### src/rtl/vend_bus_sequencer.sv
// Avalon-MM write master for the vending register slave: expands queued panel events
// into assert/hold/clear write sequences and round-robins the port with a host writer.
module vend_bus_sequencer #(
  parameter int HOLD_CYC   = 4,
  parameter int FIFO_DEPTH = 4
) (
  input  logic       clk,
  input  logic       reset_n,
  input  logic       ev_valid,
  input  logic [2:0] ev_code,
  input  logic [2:0] ev_arg,
  output logic       ev_ready,
  input  logic       host_req,
  input  logic [3:0] host_addr,
  input  logic [7:0] host_wdata,
  output logic       host_gnt,
  output logic       av_chipselect,
  output logic       av_write,
  output logic [3:0] av_address,
  output logic [7:0] av_writedata,
  output logic       busy,
  output logic [2:0] ev_count,
  output logic       err_illegal
);
  // state    | meaning
  // IDLE     | arbitrate between queue head and host request
  // HOST     | host write on the bus, host_gnt high
  // ASSERT   | event register written with its asserted value
  // HOLD     | pulse register held, hold counter running down
  // DEASSERT | pulse register written back to 0
  typedef enum logic [2:0] {IDLE, HOST, ASSERT, HOLD, DEASSERT} state_t;

  localparam int PTR_W = $clog2(FIFO_DEPTH);
  localparam int CNT_W = PTR_W + 1;

  logic [5:0]       mem [FIFO_DEPTH];
  logic [PTR_W-1:0] wr_ptr, rd_ptr;
  logic [CNT_W-1:0] count;
  logic             push, pop;

  state_t     state, state_d;
  logic [3:0] cnt, cnt_d;
  logic [3:0] seq_addr, seq_addr_d;
  logic       seq_level, seq_level_d;
  logic       last_host, last_host_d;
  logic       wr_d, gnt_d, err_d;
  logic [3:0] addr_d;
  logic [7:0] data_d;

  logic [2:0] head_code, head_arg;
  logic       dec_legal, dec_level;
  logic [3:0] dec_addr;
  logic [7:0] dec_data;

  assign ev_ready  = (count != CNT_W'(FIFO_DEPTH));
  assign push      = ev_valid & ev_ready;
  assign ev_count  = 3'(count);
  assign busy      = (state != IDLE) || (count != '0);
  assign head_code = mem[rd_ptr][5:3];
  assign head_arg  = mem[rd_ptr][2:0];

  always_ff @(posedge clk) begin
    if (push) mem[wr_ptr] <= {ev_code, ev_arg};
  end

  always_ff @(posedge clk or negedge reset_n) begin
    if (!reset_n) begin
      wr_ptr <= '0;
      rd_ptr <= '0;
      count  <= '0;
    end else begin
      if (push) wr_ptr <= wr_ptr + 1'b1;
      if (pop)  rd_ptr <= rd_ptr + 1'b1;
      case ({push, pop})
        2'b10:   count <= count + 1'b1;
        2'b01:   count <= count - 1'b1;
        default: count <= count;
      endcase
    end
  end

  always_comb begin
    dec_legal = 1'b1;
    dec_level = 1'b0;
    dec_addr  = 4'd0;
    dec_data  = 8'd0;
    case (head_code)
      3'd0: begin
        dec_level = 1'b1;
        dec_data  = {5'b0, head_arg};
        dec_legal = (head_arg == 3'b001) || (head_arg == 3'b010) || (head_arg == 3'b100);
      end
      3'd1: begin
        dec_addr  = 4'd1;
        dec_data  = {5'b0, head_arg};
        dec_legal = (head_arg == 3'b001) || (head_arg == 3'b010) || (head_arg == 3'b100);
      end
      3'd2: begin dec_addr = 4'd2; dec_data = 8'd1; end
      3'd3: begin dec_addr = 4'd3; dec_data = 8'd1; end
      3'd4: begin dec_addr = 4'd4; dec_data = 8'd1; end
      3'd5: dec_level = 1'b1;
      default: dec_legal = 1'b0;
    endcase
  end

  // Bus outputs are computed for the next state and registered, so a write
  // appears in the same cycle the FSM occupies its write state.
  always_comb begin
    state_d     = state;
    cnt_d       = cnt;
    seq_addr_d  = seq_addr;
    seq_level_d = seq_level;
    last_host_d = last_host;
    pop         = 1'b0;
    wr_d        = 1'b0;
    gnt_d       = 1'b0;
    err_d       = 1'b0;
    addr_d      = 4'd0;
    data_d      = 8'd0;
    case (state)
      IDLE: begin
        if ((count != '0) && (!host_req || last_host)) begin
          pop         = 1'b1;
          last_host_d = 1'b0;
          if (dec_legal) begin
            state_d     = ASSERT;
            wr_d        = 1'b1;
            addr_d      = dec_addr;
            data_d      = dec_data;
            seq_addr_d  = dec_addr;
            seq_level_d = dec_level;
            cnt_d       = 4'(HOLD_CYC);
          end else begin
            err_d = 1'b1;
          end
        end else if (host_req) begin
          state_d     = HOST;
          last_host_d = 1'b1;
          wr_d        = 1'b1;
          gnt_d       = 1'b1;
          addr_d      = host_addr;
          data_d      = host_wdata;
        end
      end
      HOST:     state_d = IDLE;
      ASSERT:   state_d = seq_level ? IDLE : HOLD;
      HOLD: begin
        if (cnt == 4'd1) begin
          state_d = DEASSERT;
          wr_d    = 1'b1;
          addr_d  = seq_addr;
        end else begin
          cnt_d = cnt - 4'd1;
        end
      end
      DEASSERT: state_d = IDLE;
      default:  state_d = IDLE;
    endcase
  end

  always_ff @(posedge clk or negedge reset_n) begin
    if (!reset_n) begin
      state         <= IDLE;
      cnt           <= 4'd0;
      seq_addr      <= 4'd0;
      seq_level     <= 1'b0;
      last_host     <= 1'b1;
      av_write      <= 1'b0;
      av_chipselect <= 1'b0;
      av_address    <= 4'd0;
      av_writedata  <= 8'd0;
      host_gnt      <= 1'b0;
      err_illegal   <= 1'b0;
    end else begin
      state         <= state_d;
      cnt           <= cnt_d;
      seq_addr      <= seq_addr_d;
      seq_level     <= seq_level_d;
      last_host     <= last_host_d;
      av_write      <= wr_d;
      av_chipselect <= wr_d;
      av_address    <= addr_d;
      av_writedata  <= data_d;
      host_gnt      <= gnt_d;
      err_illegal   <= err_d;
    end
  end
endmodule

### config.mk
export PLATFORM = asap7
export DESIGN_NAME = vend_bus_sequencer
export DESIGN_NICKNAME = d
export VERILOG_FILES = /design/src/rtl/vend_bus_sequencer.sv
export SDC_FILE = /design/constraint.sdc
export NUM_CORES = 1
export LEC_CHECK = 0
export BUFFER_PORTS_ARGS = -buffer_cell BUFx2_ASAP7_75t_R
export CORE_MARGIN = 1.2
export CORE_UTILIZATION = 52
export CORNER = BC
export CTS_BUF_LIST = BUFx8_ASAP7_75t_R BUFx16f_ASAP7_75t_R
export DETAILED_ROUTE_END_ITERATION = 6
export GPL_TIMING_DRIVEN = 0
export PLACE_DENSITY = 0.77
export REMOVE_ABC_BUFFERS = 1
export SYNTH_ARGS = -nofsm -noshare
export SYNTH_HDL_FRONTEND = slang
export SYNTH_SLANG_ARGS = --single-unit
### constraint.sdc
# times in ps, capacitances in fF
create_clock -name clk -period 240 [get_ports clk]
set_clock_uncertainty 15 [all_clocks]
set_input_delay 24 -clock clk [delete_from_list [all_inputs] [get_ports clk]]
set_output_delay 24 -clock clk [all_outputs]
set_load 3 [all_outputs]
==> impl_metrics.toml, run 1 <==
[timing]
rsz0062_at_grt = "true"
setup_violations = 0
layout_min_cycle_time_ps = 238.8
slew_headroom = 0.6632
whs_ps = -0.7984
setup_slack_ps = 1.232
final_hold_viol_count = 3
max_freq_ghz = 4.188
period_share = 0.9949
tightest_slew_ps = 107.8
finalMaxSlewViolations = 0

[worst_setup_path]
cp_max_fo = 12
setup.worst_path.start_class = "register"
crit_type = "register to register"
path_cells = "BUFx6f > NAND2x1 > OA211x2 > OR2x6 > XNOR2x1 > OR4x2 > AO222x2"
cpMaxStageDelayCell = "DFFASRHQNx1"
critPathArrivalTime_ps = 259
required_ps = 260
slowest_delay_ps = 48
worstSetupEndpointType = "register"

[clock_network]
cts_tree = "done"
htreeDepth = 3
clk_path_buf_depth = 2
clk_latency_ps = 41
clock-sinks = 58
clk_pin_slew_worst_paths_ps = 11
cts_inserted_buffers = 9
clockRootBuffer = "BUFx8"

[die]
ioPinCount = 43
start_util = 0.5436
rows = 32
die_h_um = 11.34
dieArea_um2 = 128.7
core-area_um2 = 76.52
die_x_um = 11.34

[route]
final_antenna_net_count = 0
drc = 0
wl_per_cell_um = 1.573
routed-via-count = 2971
drtIter0Drc = 78
first_pass_iters = 4
vias_per_cell = 6.215
routed_wl_um = 752

[cells_and_area]
final_common_cell = "BUFx2"
nNetsFinal = 431
layout.core_utilization = 0.6820
fillers = 388
final_cell_mix = "BUFx2, INVx1, DFFASRHQNx1, TIEHIx1, NOR2x1"
drive_gt1_frac = 0.3792
n_antenna_cell = 0
area_delta_synth_final_pct = 25.45
stdcell_count = 478

[worst_hold_path]
min-delay-path-class = "input pin to async pin"

[logic_synthesis]
synth-seq-cells = 58
ys_async_sr_fraction = 0.5862
ys_types = 33
netlist_area_um2 = 41.60
avgSynthCellArea_um2 = 0.1405
seq_area_frac_synth = 0.4781
synth_ff_type = "DFFASRHQNx1"
synthCells = 296
synth_warnings = 1

[grt]
grt_max_degree = 35
grt_pass1_vias = 2802
grt_pass1_wl_um = 1238
gr-total-overflow = 0
gr-usage-all-layers = 0.07583

[place]
place_ws_ps = -62.98
placedCellCount = 423
dp_hpwl_um = 505
io_buffers = 42
gp_congestion = 0.5454

[job]
maxCapViolations = 0

[pwr]
p_comb_frac = 0.552
power-per-cell-area_nw_per_um2 = 44510
clkPwrFrac = 0.140
p_leak_nw = 27.25
p_total_mw = 2.323
power.internal_mw = 1.411
seq_power_share = 0.308
peakVddDrop_mv = 9.499
netSwitchingPower_uw = 911.4
swShare = 0.3924

[outcome]
status = "finished with violations"
violations = "hold timing"
==> what timing repair did <==
action	4_1_cts	5_1_grt
endpoints found under the hold margin	68	1
hold buffers	33	1
pin swaps	1	0
gates resized for setup	6	2
gates cloned	1	0
setup buffers	4	0
setup endpoints to repair	19	7
==> kinds of logic after synthesis <==
kind of cell | share of synthesized area
simple gates | 0.2096
compound gates | 0.1949
buf+inv | 0.07746
flops | 0.4781
xor+xnor | 0.03891
other cells | 0.001052
==> Yosys cell counts (3+ instances only) <==
| library cell | count | share of area |
|---|---|---|
| AND3x1 | 15 | 0.032 |
| AO32x1 | 7 | 0.020 |
| OR2x2 | 5 | 0.011 |
| OAI21x1 | 3 | 0.0084 |
| AND4x1 | 7 | 0.017 |
| AO21x1 | 28 | 0.059 |
| AND2x2 | 16 | 0.034 |
| NAND2x1 | 13 | 0.027 |
| XNOR2x2 | 8 | 0.031 |
| OA211x2 | 12 | 0.034 |
| BUFx2 | 8 | 0.014 |
| DFFHQNx1 | 24 | 0.17 |
| INVx1 | 47 | 0.049 |
| OR3x1 | 6 | 0.013 |
| NOR2x1 | 33 | 0.069 |
| AO222x2 | 3 | 0.013 |
| DFFASRHQNx1 | 34 | 0.31 |
| OA21x2 | 6 | 0.015 |
| OR4x1 | 3 | 0.0074 |
==> final timing paths <==
path	from	endpoint	slack, ps	cells past startpoint
max in group asynchronous	reset_n	last_host$_DFFE_PN1P_	165	2
worst max-delay path	rd_ptr[0]$_DFFE_PN0P_	av_address[0]$_DFF_PN0_	1	7
min in group clk	host_addr[2]	av_address[2]$_DFF_PN0_	1	3
worst min-delay path	reset_n	av_writedata[4]$_DFF_PN0_	-0.8	2
worst min register to register	mem[2][1]$_DFFE_PP_	mem[2][1]$_DFFE_PP_	30	2
worst max register to register	rd_ptr[0]$_DFFE_PN0P_	av_address[0]$_DFF_PN0_	1	7
==> sequential cells by signal, indices dropped and copies added, names as in the netlist <==
register,flops
state,3
av_writedata,8
seq_level,1
rd_ptr,2
host_gnt,1
ev_count,3
av_address,4
wr_ptr,2
err_illegal,1
av_write,1
cnt,4
mem,24
seq_addr,3
last_host,1
==> metrics by stage <==
stage | instance area (µm²) | TNS, ps
2_1_floorplan | 41.87 | -401.8
3_3_place_gp | 46.80 | -771.4
3_5_place_dp | 46.80 | -801.3
4_1_cts | 52.01 | 0
5_1_grt | 52.18 | -3.207
6_report | 52.18 | 0
==> metal layers <==
layer,GRT usage,wire [µm],vias up
M1,-,-,1183
M2,0.1626,266,1586
M3,0.1547,380,172
M4,0.02586,84,30
M5,0.02679,19,0
M6,0,0,0
M7,0,0,-
==> power groups by stage <==
| stage | sequential (mW) | combinational, mW | clock (mW) |
|---|---|---|---|
| floorplan | 0.732 | 1.01 | 0 |
| global placement | 0.748 | 1.14 | 0 |
| detailed placement | 0.751 | 1.15 | 0 |
| CTS | 0.716 | 1.26 | 0.328 |
| global route | 0.727 | 1.34 | 0.340 |
| finish | 0.716 | 1.28 | 0.326 |
==> critical path, delay by kind of cell (launching register included) <==
family          cells  cell delay [ps]
simple gates        3               68
compound gates      2               62
flops               1               48
buf+inv             1               20
xor+xnor            1               18
==> area by class of cell <==
cell class / count / area [µm²] / area share
inverters: 47 / 2.070 / 0.03968
repair buffers: 80 / 6.007 / 0.1151
well taps: 64 / 1.866 / 0.03576
clock inverters: 7 / 0.4374 / 0.008382
multi-input cells: 179 / 18.85 / 0.3613
flip-flops and latches: 58 / 19.89 / 0.3811
tie cells: 34 / 1.487 / 0.02850
clock buffers: 9 / 1.575 / 0.03018
Power figures use the tool's default switching activity.
==> run 2, diff against run 1 <==
--- a/config.mk
+++ b/config.mk
@@ -7,12 +7,12 @@
 export LEC_CHECK = 0
 export BUFFER_PORTS_ARGS = -buffer_cell BUFx2_ASAP7_75t_R
 export CORE_MARGIN = 1.2
-export CORE_UTILIZATION = 52
+export CORE_UTILIZATION = 58
 export CORNER = BC
 export CTS_BUF_LIST = BUFx8_ASAP7_75t_R BUFx16f_ASAP7_75t_R
 export DETAILED_ROUTE_END_ITERATION = 6
 export GPL_TIMING_DRIVEN = 0
-export PLACE_DENSITY = 0.77
+export PLACE_DENSITY = 0.82
 export REMOVE_ABC_BUFFERS = 1
 export SYNTH_ARGS = -nofsm -noshare
 export SYNTH_HDL_FRONTEND = slang
==> constraint.sdc (replaced) <==
# times in ps, capacitances in fF
create_clock -name clk -period 230 [get_ports clk]
set_clock_uncertainty 15 [all_clocks]
set_input_delay 23 -clock clk [delete_from_list [all_inputs] [get_ports clk]]
set_output_delay 23 -clock clk [all_outputs]
set_load 3 [all_outputs]
==> run 2 against run 1 <==
  * Largest cell class unchanged
  * The flow finishes with violations (setup timing)
  * Largest power group unchanged
  * Die area shrank 8.2%
  * Register-to-register slack worse by 9 ps
  * Wire length rose by 3.3%
  * Clock power up 20%
==> impl_metrics.toml, run 2 (synthesis gave the netlist of run 1 again) <==
[worst_setup_path]
cpMaxStageDelayCell = "DFFASRHQNx1"
crit_type = "register to register"
cp_max_fo = 12
path_cells = "BUFx6f > NAND2x1 > OA211x2 > OR2x6 > XNOR2x1 > OR4x2 > BUFx3 > NOR2x1"
worstSetupEndpoint = "err_illegal$_DFF_PN0_"
slowest_delay_ps = 45
worst-r2r-cell-count = 8
crit_family = "simple AND/OR/NAND/NOR gates"
cp_num_buf_inv = 2
required_ps = 240
r2r-start = "rd_ptr[0]$_DFFE_PN0P_"
r2r-end = "err_illegal$_DFF_PN0_"
r2r_slack_ps = -8
cp.depth = 8
setup.worst_path.start_class = "register"
crit_path_start = "rd_ptr[0]$_DFFE_PN0P_"
worstSetupEndpointType = "register"
critPathArrivalTime_ps = 248

[route]
drtIter0Drc = 68
drc = 0
first_pass_iters = 4
wl_per_cell_um = 1.609
routed-via-count = 3015
vias_per_cell = 6.242
final_antenna_net_count = 0
routed_wl_um = 777

[timing]
whs_ps = 1.781
finalMaxSlewViolations = 0
setup_slack_ps = -7.576
max_freq_ghz = 4.209
final_hold_viol_count = 0
tightest_slew_ps = 109.3
layout_min_cycle_time_ps = 237.6
slew_headroom = 0.6584
rsz0062_at_grt = "true"
finalSetupTns_ps = -18.04
setup_violations = 7
period_share = 1.033

[worst_hold_path]
min-delay-path-class = "input pin to register"

[cells_and_area]
reg_top3 = "mem x24, av_writedata x8"
final_cell_mix = "BUFx2, INVx1, DFFASRHQNx1, TIEHIx1, NOR2x1"
n_antenna_cell = 0
fillers = 312
area_delta_synth_final_pct = 27.90
largest_register = "mem"
drive_gt1_frac = 0.3995
final_common_cell = "BUFx2"
largest_reg_flops = 24
seq_area_um2 = 19.89
multi_input_area_um2 = 18.91
nNetsFinal = 440

[grt]
gr-total-overflow = 0
grt_pass1_wl_um = 1279
grt_pass1_vias = 2879
grt_max_degree = 35
gr-usage-all-layers = 0.08141

[die]
die_x_um = 10.87
start_util = 0.6096
ioPinCount = 43
core-area_um2 = 68.23
die_h_um = 10.87
dieArea_um2 = 118.1
rows = 30

[place]
dp_hpwl_um = 490.1
gp_congestion = 0.5559
place_ws_ps = -72.72
io_buffers = 42

[clock_network]
htreeDepth = 3
cts_tree = "done"
cts_inserted_buffers = 9
clk_path_buf_depth = 2
clockRootBuffer = "BUFx8"
clk_pin_slew_worst_paths_ps = 11
clk_latency_ps = 40
clock-sinks = 58

[outcome]
status = "finished with violations"
violations = "setup timing"

[job]
maxCapViolations = 0

[pwr]
p_total_mw = 2.539
p_leak_nw = 28.18
power-per-cell-area_nw_per_um2 = 47730
peakVddDrop_mv = 10.55
run 2: area by class of cell:
cell class,count,share of cell area
clock inverters,4,0.005481
flip-flops and latches,58,0.3738
tie cells,34,0.02795
multi-input cells,179,0.3554
clock buffers,12,0.03946
repair buffers,89,0.1258
inverters,47,0.03919
well taps,60,0.03289
run 2: what timing repair did:
action / in CTS / in global routing
pin swaps: 12 / 4
hold endpoints to repair: 68 / 4
hold buffers: 34 / 3
gates resized for setup: 11 / 1
endpoints found under the setup margin: 19 / 16
setup buffers: 10 / 1
cloned: 1 / 0
run 2: power breakdown:
group	leakage, nW	internal (mW)	switching, mW
logic	18.8	0.706	0.697
clock network	2.02	0.242	0.150
registers	7.41	0.621	0.124
total	28.2	1.57	0.971
run 2: worst register-to-register path, stage by stage, from the launching register on:
cell and delay, ps:
DFFASRHQNx1 45, BUFx6f 20, NAND2x1 10, OA211x2 31, OR2x6 23, XNOR2x1 17, OR4x2 37, BUFx3 19
NOR2x1 6
run 2: routing by layer:
metal / GRT usage / routed length (µm) / share of wire
M7: 0 / 0 / 0
M4: 0.02261 / 65 / 0.084
M3: 0.1724 / 414 / 0.53
M6: 0 / 0 / 0
M5: 0.02855 / 22 / 0.028
M2: 0.1711 / 274 / 0.35
run 2: worst min-delay path by stage:
| stage | from | end | slack [ps] | cells after the start |
|---|---|---|---|---|
| after detailed placement | host_wdata[4] | av_writedata[4]$_DFF_PN0_ | 19 | 2 |
| after global placement | host_wdata[5] | av_writedata[5]$_DFF_PN0_ | 19 | 2 |
| after CTS | reset_n | av_writedata[3]$_DFF_PN0_ | 0.1 | 2 |
| final | host_wdata[4] | av_writedata[4]$_DFF_PN0_ | 2 | 4 |
| after floorplan | reset_n | last_host$_DFFE_PN1P_ | -18 | 0 |
| after global routing | host_wdata[4] | av_writedata[4]$_DFF_PN0_ | 0.4 | 4 |
run 2: stage by stage:
step,instance area (µm²),std cells,utilization
finish,53.20,483,0.7797
global route,53.20,483,0.7797
CTS,52.95,480,0.7761
detailed placement,46.69,419,0.6842
global placement,46.69,419,0.6842
floorplan,41.87,317,-
==> run 3, diff against run 2 <==
--- a/config.mk
+++ b/config.mk
@@ -6,13 +6,14 @@
 export NUM_CORES = 1
 export LEC_CHECK = 0
 export BUFFER_PORTS_ARGS = -buffer_cell BUFx2_ASAP7_75t_R
+export CELL_PAD_IN_SITES_DETAIL_PLACEMENT = 1
+export CELL_PAD_IN_SITES_GLOBAL_PLACEMENT = 2
 export CORE_MARGIN = 1.2
-export CORE_UTILIZATION = 58
+export CORE_UTILIZATION = 39
 export CORNER = BC
 export CTS_BUF_LIST = BUFx8_ASAP7_75t_R BUFx16f_ASAP7_75t_R
 export DETAILED_ROUTE_END_ITERATION = 6
-export GPL_TIMING_DRIVEN = 0
-export PLACE_DENSITY = 0.82
+export PLACE_DENSITY_LB_ADDON = 0.1
 export REMOVE_ABC_BUFFERS = 1
 export SYNTH_ARGS = -nofsm -noshare
 export SYNTH_HDL_FRONTEND = slang
==> run 3 against run 2 <==
  * The run still ends with setup timing unresolved
  * Worst setup slack improved by 0.087 ps
  * Fmax barely moved
  * Die area rose by 37%
  * Highest routed layer unchanged
==> impl_metrics.toml, run 3 (synthesis gave the netlist of run 1 again) <==
[worst_setup_path]
crit_path_start = "rd_ptr[0]$_DFFE_PN0P_"
r2r-start = "rd_ptr[0]$_DFFE_PN0P_"
setup.worst_path.start_class = "register"
cp_max_fo = 12
worstSetupEndpointType = "register"
required_ps = 240
critPathArrivalTime_ps = 247
crit_type = "register to register"

[cells_and_area]
fin_area_um2 = 55.24
fillers = 758
nNetsFinal = 463
area_delta_synth_final_pct = 32.81
largest_reg_flops = 24
n_antenna_cell = 0
largest_register = "mem"
final_cell_mix = "BUFx2, INVx1, DFFASRHQNx1, TIEHIx1, NOR2x1"
drive_gt1_frac = 0.4126
reg_top3 = "mem x24, av_writedata x8"
final_common_cell = "BUFx2"
multi_input_area_um2 = 18.56
seq_area_um2 = 19.89

[pwr]
p_total_mw = 2.613
power-per-cell-area_nw_per_um2 = 47300
p_leak_nw = 29.46
peakVddDrop_mv = 10.20

[timing]
setup_slack_ps = -7.488
setup_violations = 8
layout_min_cycle_time_ps = 237.5
slew_headroom = 0.6541
period_share = 1.033
rsz0062_at_grt = "true"
max_freq_ghz = 4.211
tightest_slew_ps = 110.7
finalMaxSlewViolations = 0
final_hold_viol_count = 0

[worst_hold_path]
min-delay-path-class = "input pin to register"
hp-start = "host_wdata[7]"

[route]
final_antenna_net_count = 0
routed-via-count = 3058
dr_wl_m3_um = 416
drtIter0Drc = 80
vias_per_cell = 5.881
wl_per_cell_um = 1.606
m4_length_um = 41
wl_m2_um = 340
drc = 0
routed_wl_um = 835
first_pass_iters = 2

[outcome]
status = "finished with violations"
violations = "setup timing"

[place]
place_area_um2 = 49.60
io_buffers = 42
dp_hpwl_um = 603
gp_congestion = 0.5260

[grt]
gr-total-overflow = 0
grt_max_degree = 33
grt_pass1_wl_um = 1399
grt_pass1_vias = 3073
gr-usage-all-layers = 0.06641

[die]
dieArea_um2 = 162.0
start_util = 0.4058
core-area_um2 = 102.5
rows = 37
ioPinCount = 43
die_h_um = 12.73
die_x_um = 12.73

[clock_network]
clk_latency_ps = 40
clockRootBuffer = "BUFx8"
cts_inserted_buffers = 9
clock-sinks = 58
clk_pin_slew_worst_paths_ps = 11
cts_tree = "done"
clk_path_buf_depth = 2
htreeDepth = 3

[job]
maxCapViolations = 0
==> run 3: layer usage <==
layer / GRT usage / part of all wire / vias up
M3: 0.1358 / 0.50 / 97
M1: - / - / 1244
M2: 0.1380 / 0.41 / 1686
M4: 0.01847 / 0.049 / 31
M6: 0 / 0 / 0
M7: 0 / 0 / -
M5: 0.03228 / 0.044 / 0
==> run 3: layout make-up <==
cell class,instances,area share
well taps,74,0.03906
flip-flops and latches,58,0.3600
clock buffers,11,0.03484
clock inverters,5,0.004751
multi-input cells,178,0.3360
tie cells,34,0.02692
inverters,47,0.03748
repair buffers,113,0.1610
==> run 3: critical path, cell delays in order (launching register included) <==
cell,delay (ps)
DFFASRHQNx1,47
BUFx6f,20
NAND2x1,7
OA211x2,27
OR2x2,19
AND4x1,13
OR4x1,34
BUFx3,19
BUFx3,13
NOR2x1,6
==> run 3: metrics by stage <==
stage	instances	hold WS, ps	utilization	TNS [ps]	setup WS, ps
after floorplan	317	-17.79	-	-561.5	-48.81
after global placement	461	18.64	0.4839	-1.716	-1.716
after detailed placement	461	18.77	0.4839	-19.69	-4.666
after CTS	519	0.1289	0.5351	-46.16	-7.538
after global routing	520	1.238	0.5390	-77.94	-12.75
final	520	2.041	0.5390	-22.48	-7.488
==> run 3: path summary, 6_finish.rpt <==
check | cells after the start | end | slack, ps
max | 9 | err_illegal$_DFF_PN0_ | -7
min | 4 | av_writedata[7]$_DFF_PN0_ | 2
max reg2reg | 9 | err_illegal$_DFF_PN0_ | -7
min reg2reg | 2 | mem[2][3]$_DFFE_PP_ | 31
max in group asynchronous | 4 | wr_ptr[1]$_DFFE_PN0P_ | 141
min in group asynchronous | 3 | rd_ptr[1]$_DFFE_PN0P_ | 9
==> run 3: repair_timing <==
action | CTS | global route
endpoints found under the hold margin | 68 | 0
pin swaps | 0 | 1
hold buffers | 42 | 0
setup buffers | 0 | 1
setup endpoints to repair | 11 | 14
resized for setup | 0 | 7
==> run 3: where the power goes <==
part | switching, mW | leakage (nW) | total, mW | internal (mW)
Sequential | 0.119 | 7.41 | 0.740 | 0.621
Clock | 0.144 | 1.80 | 0.365 | 0.221
Combinational | 0.700 | 20.2 | 1.51 | 0.808
Total | 0.963 | 29.5 | 2.61 | 1.65
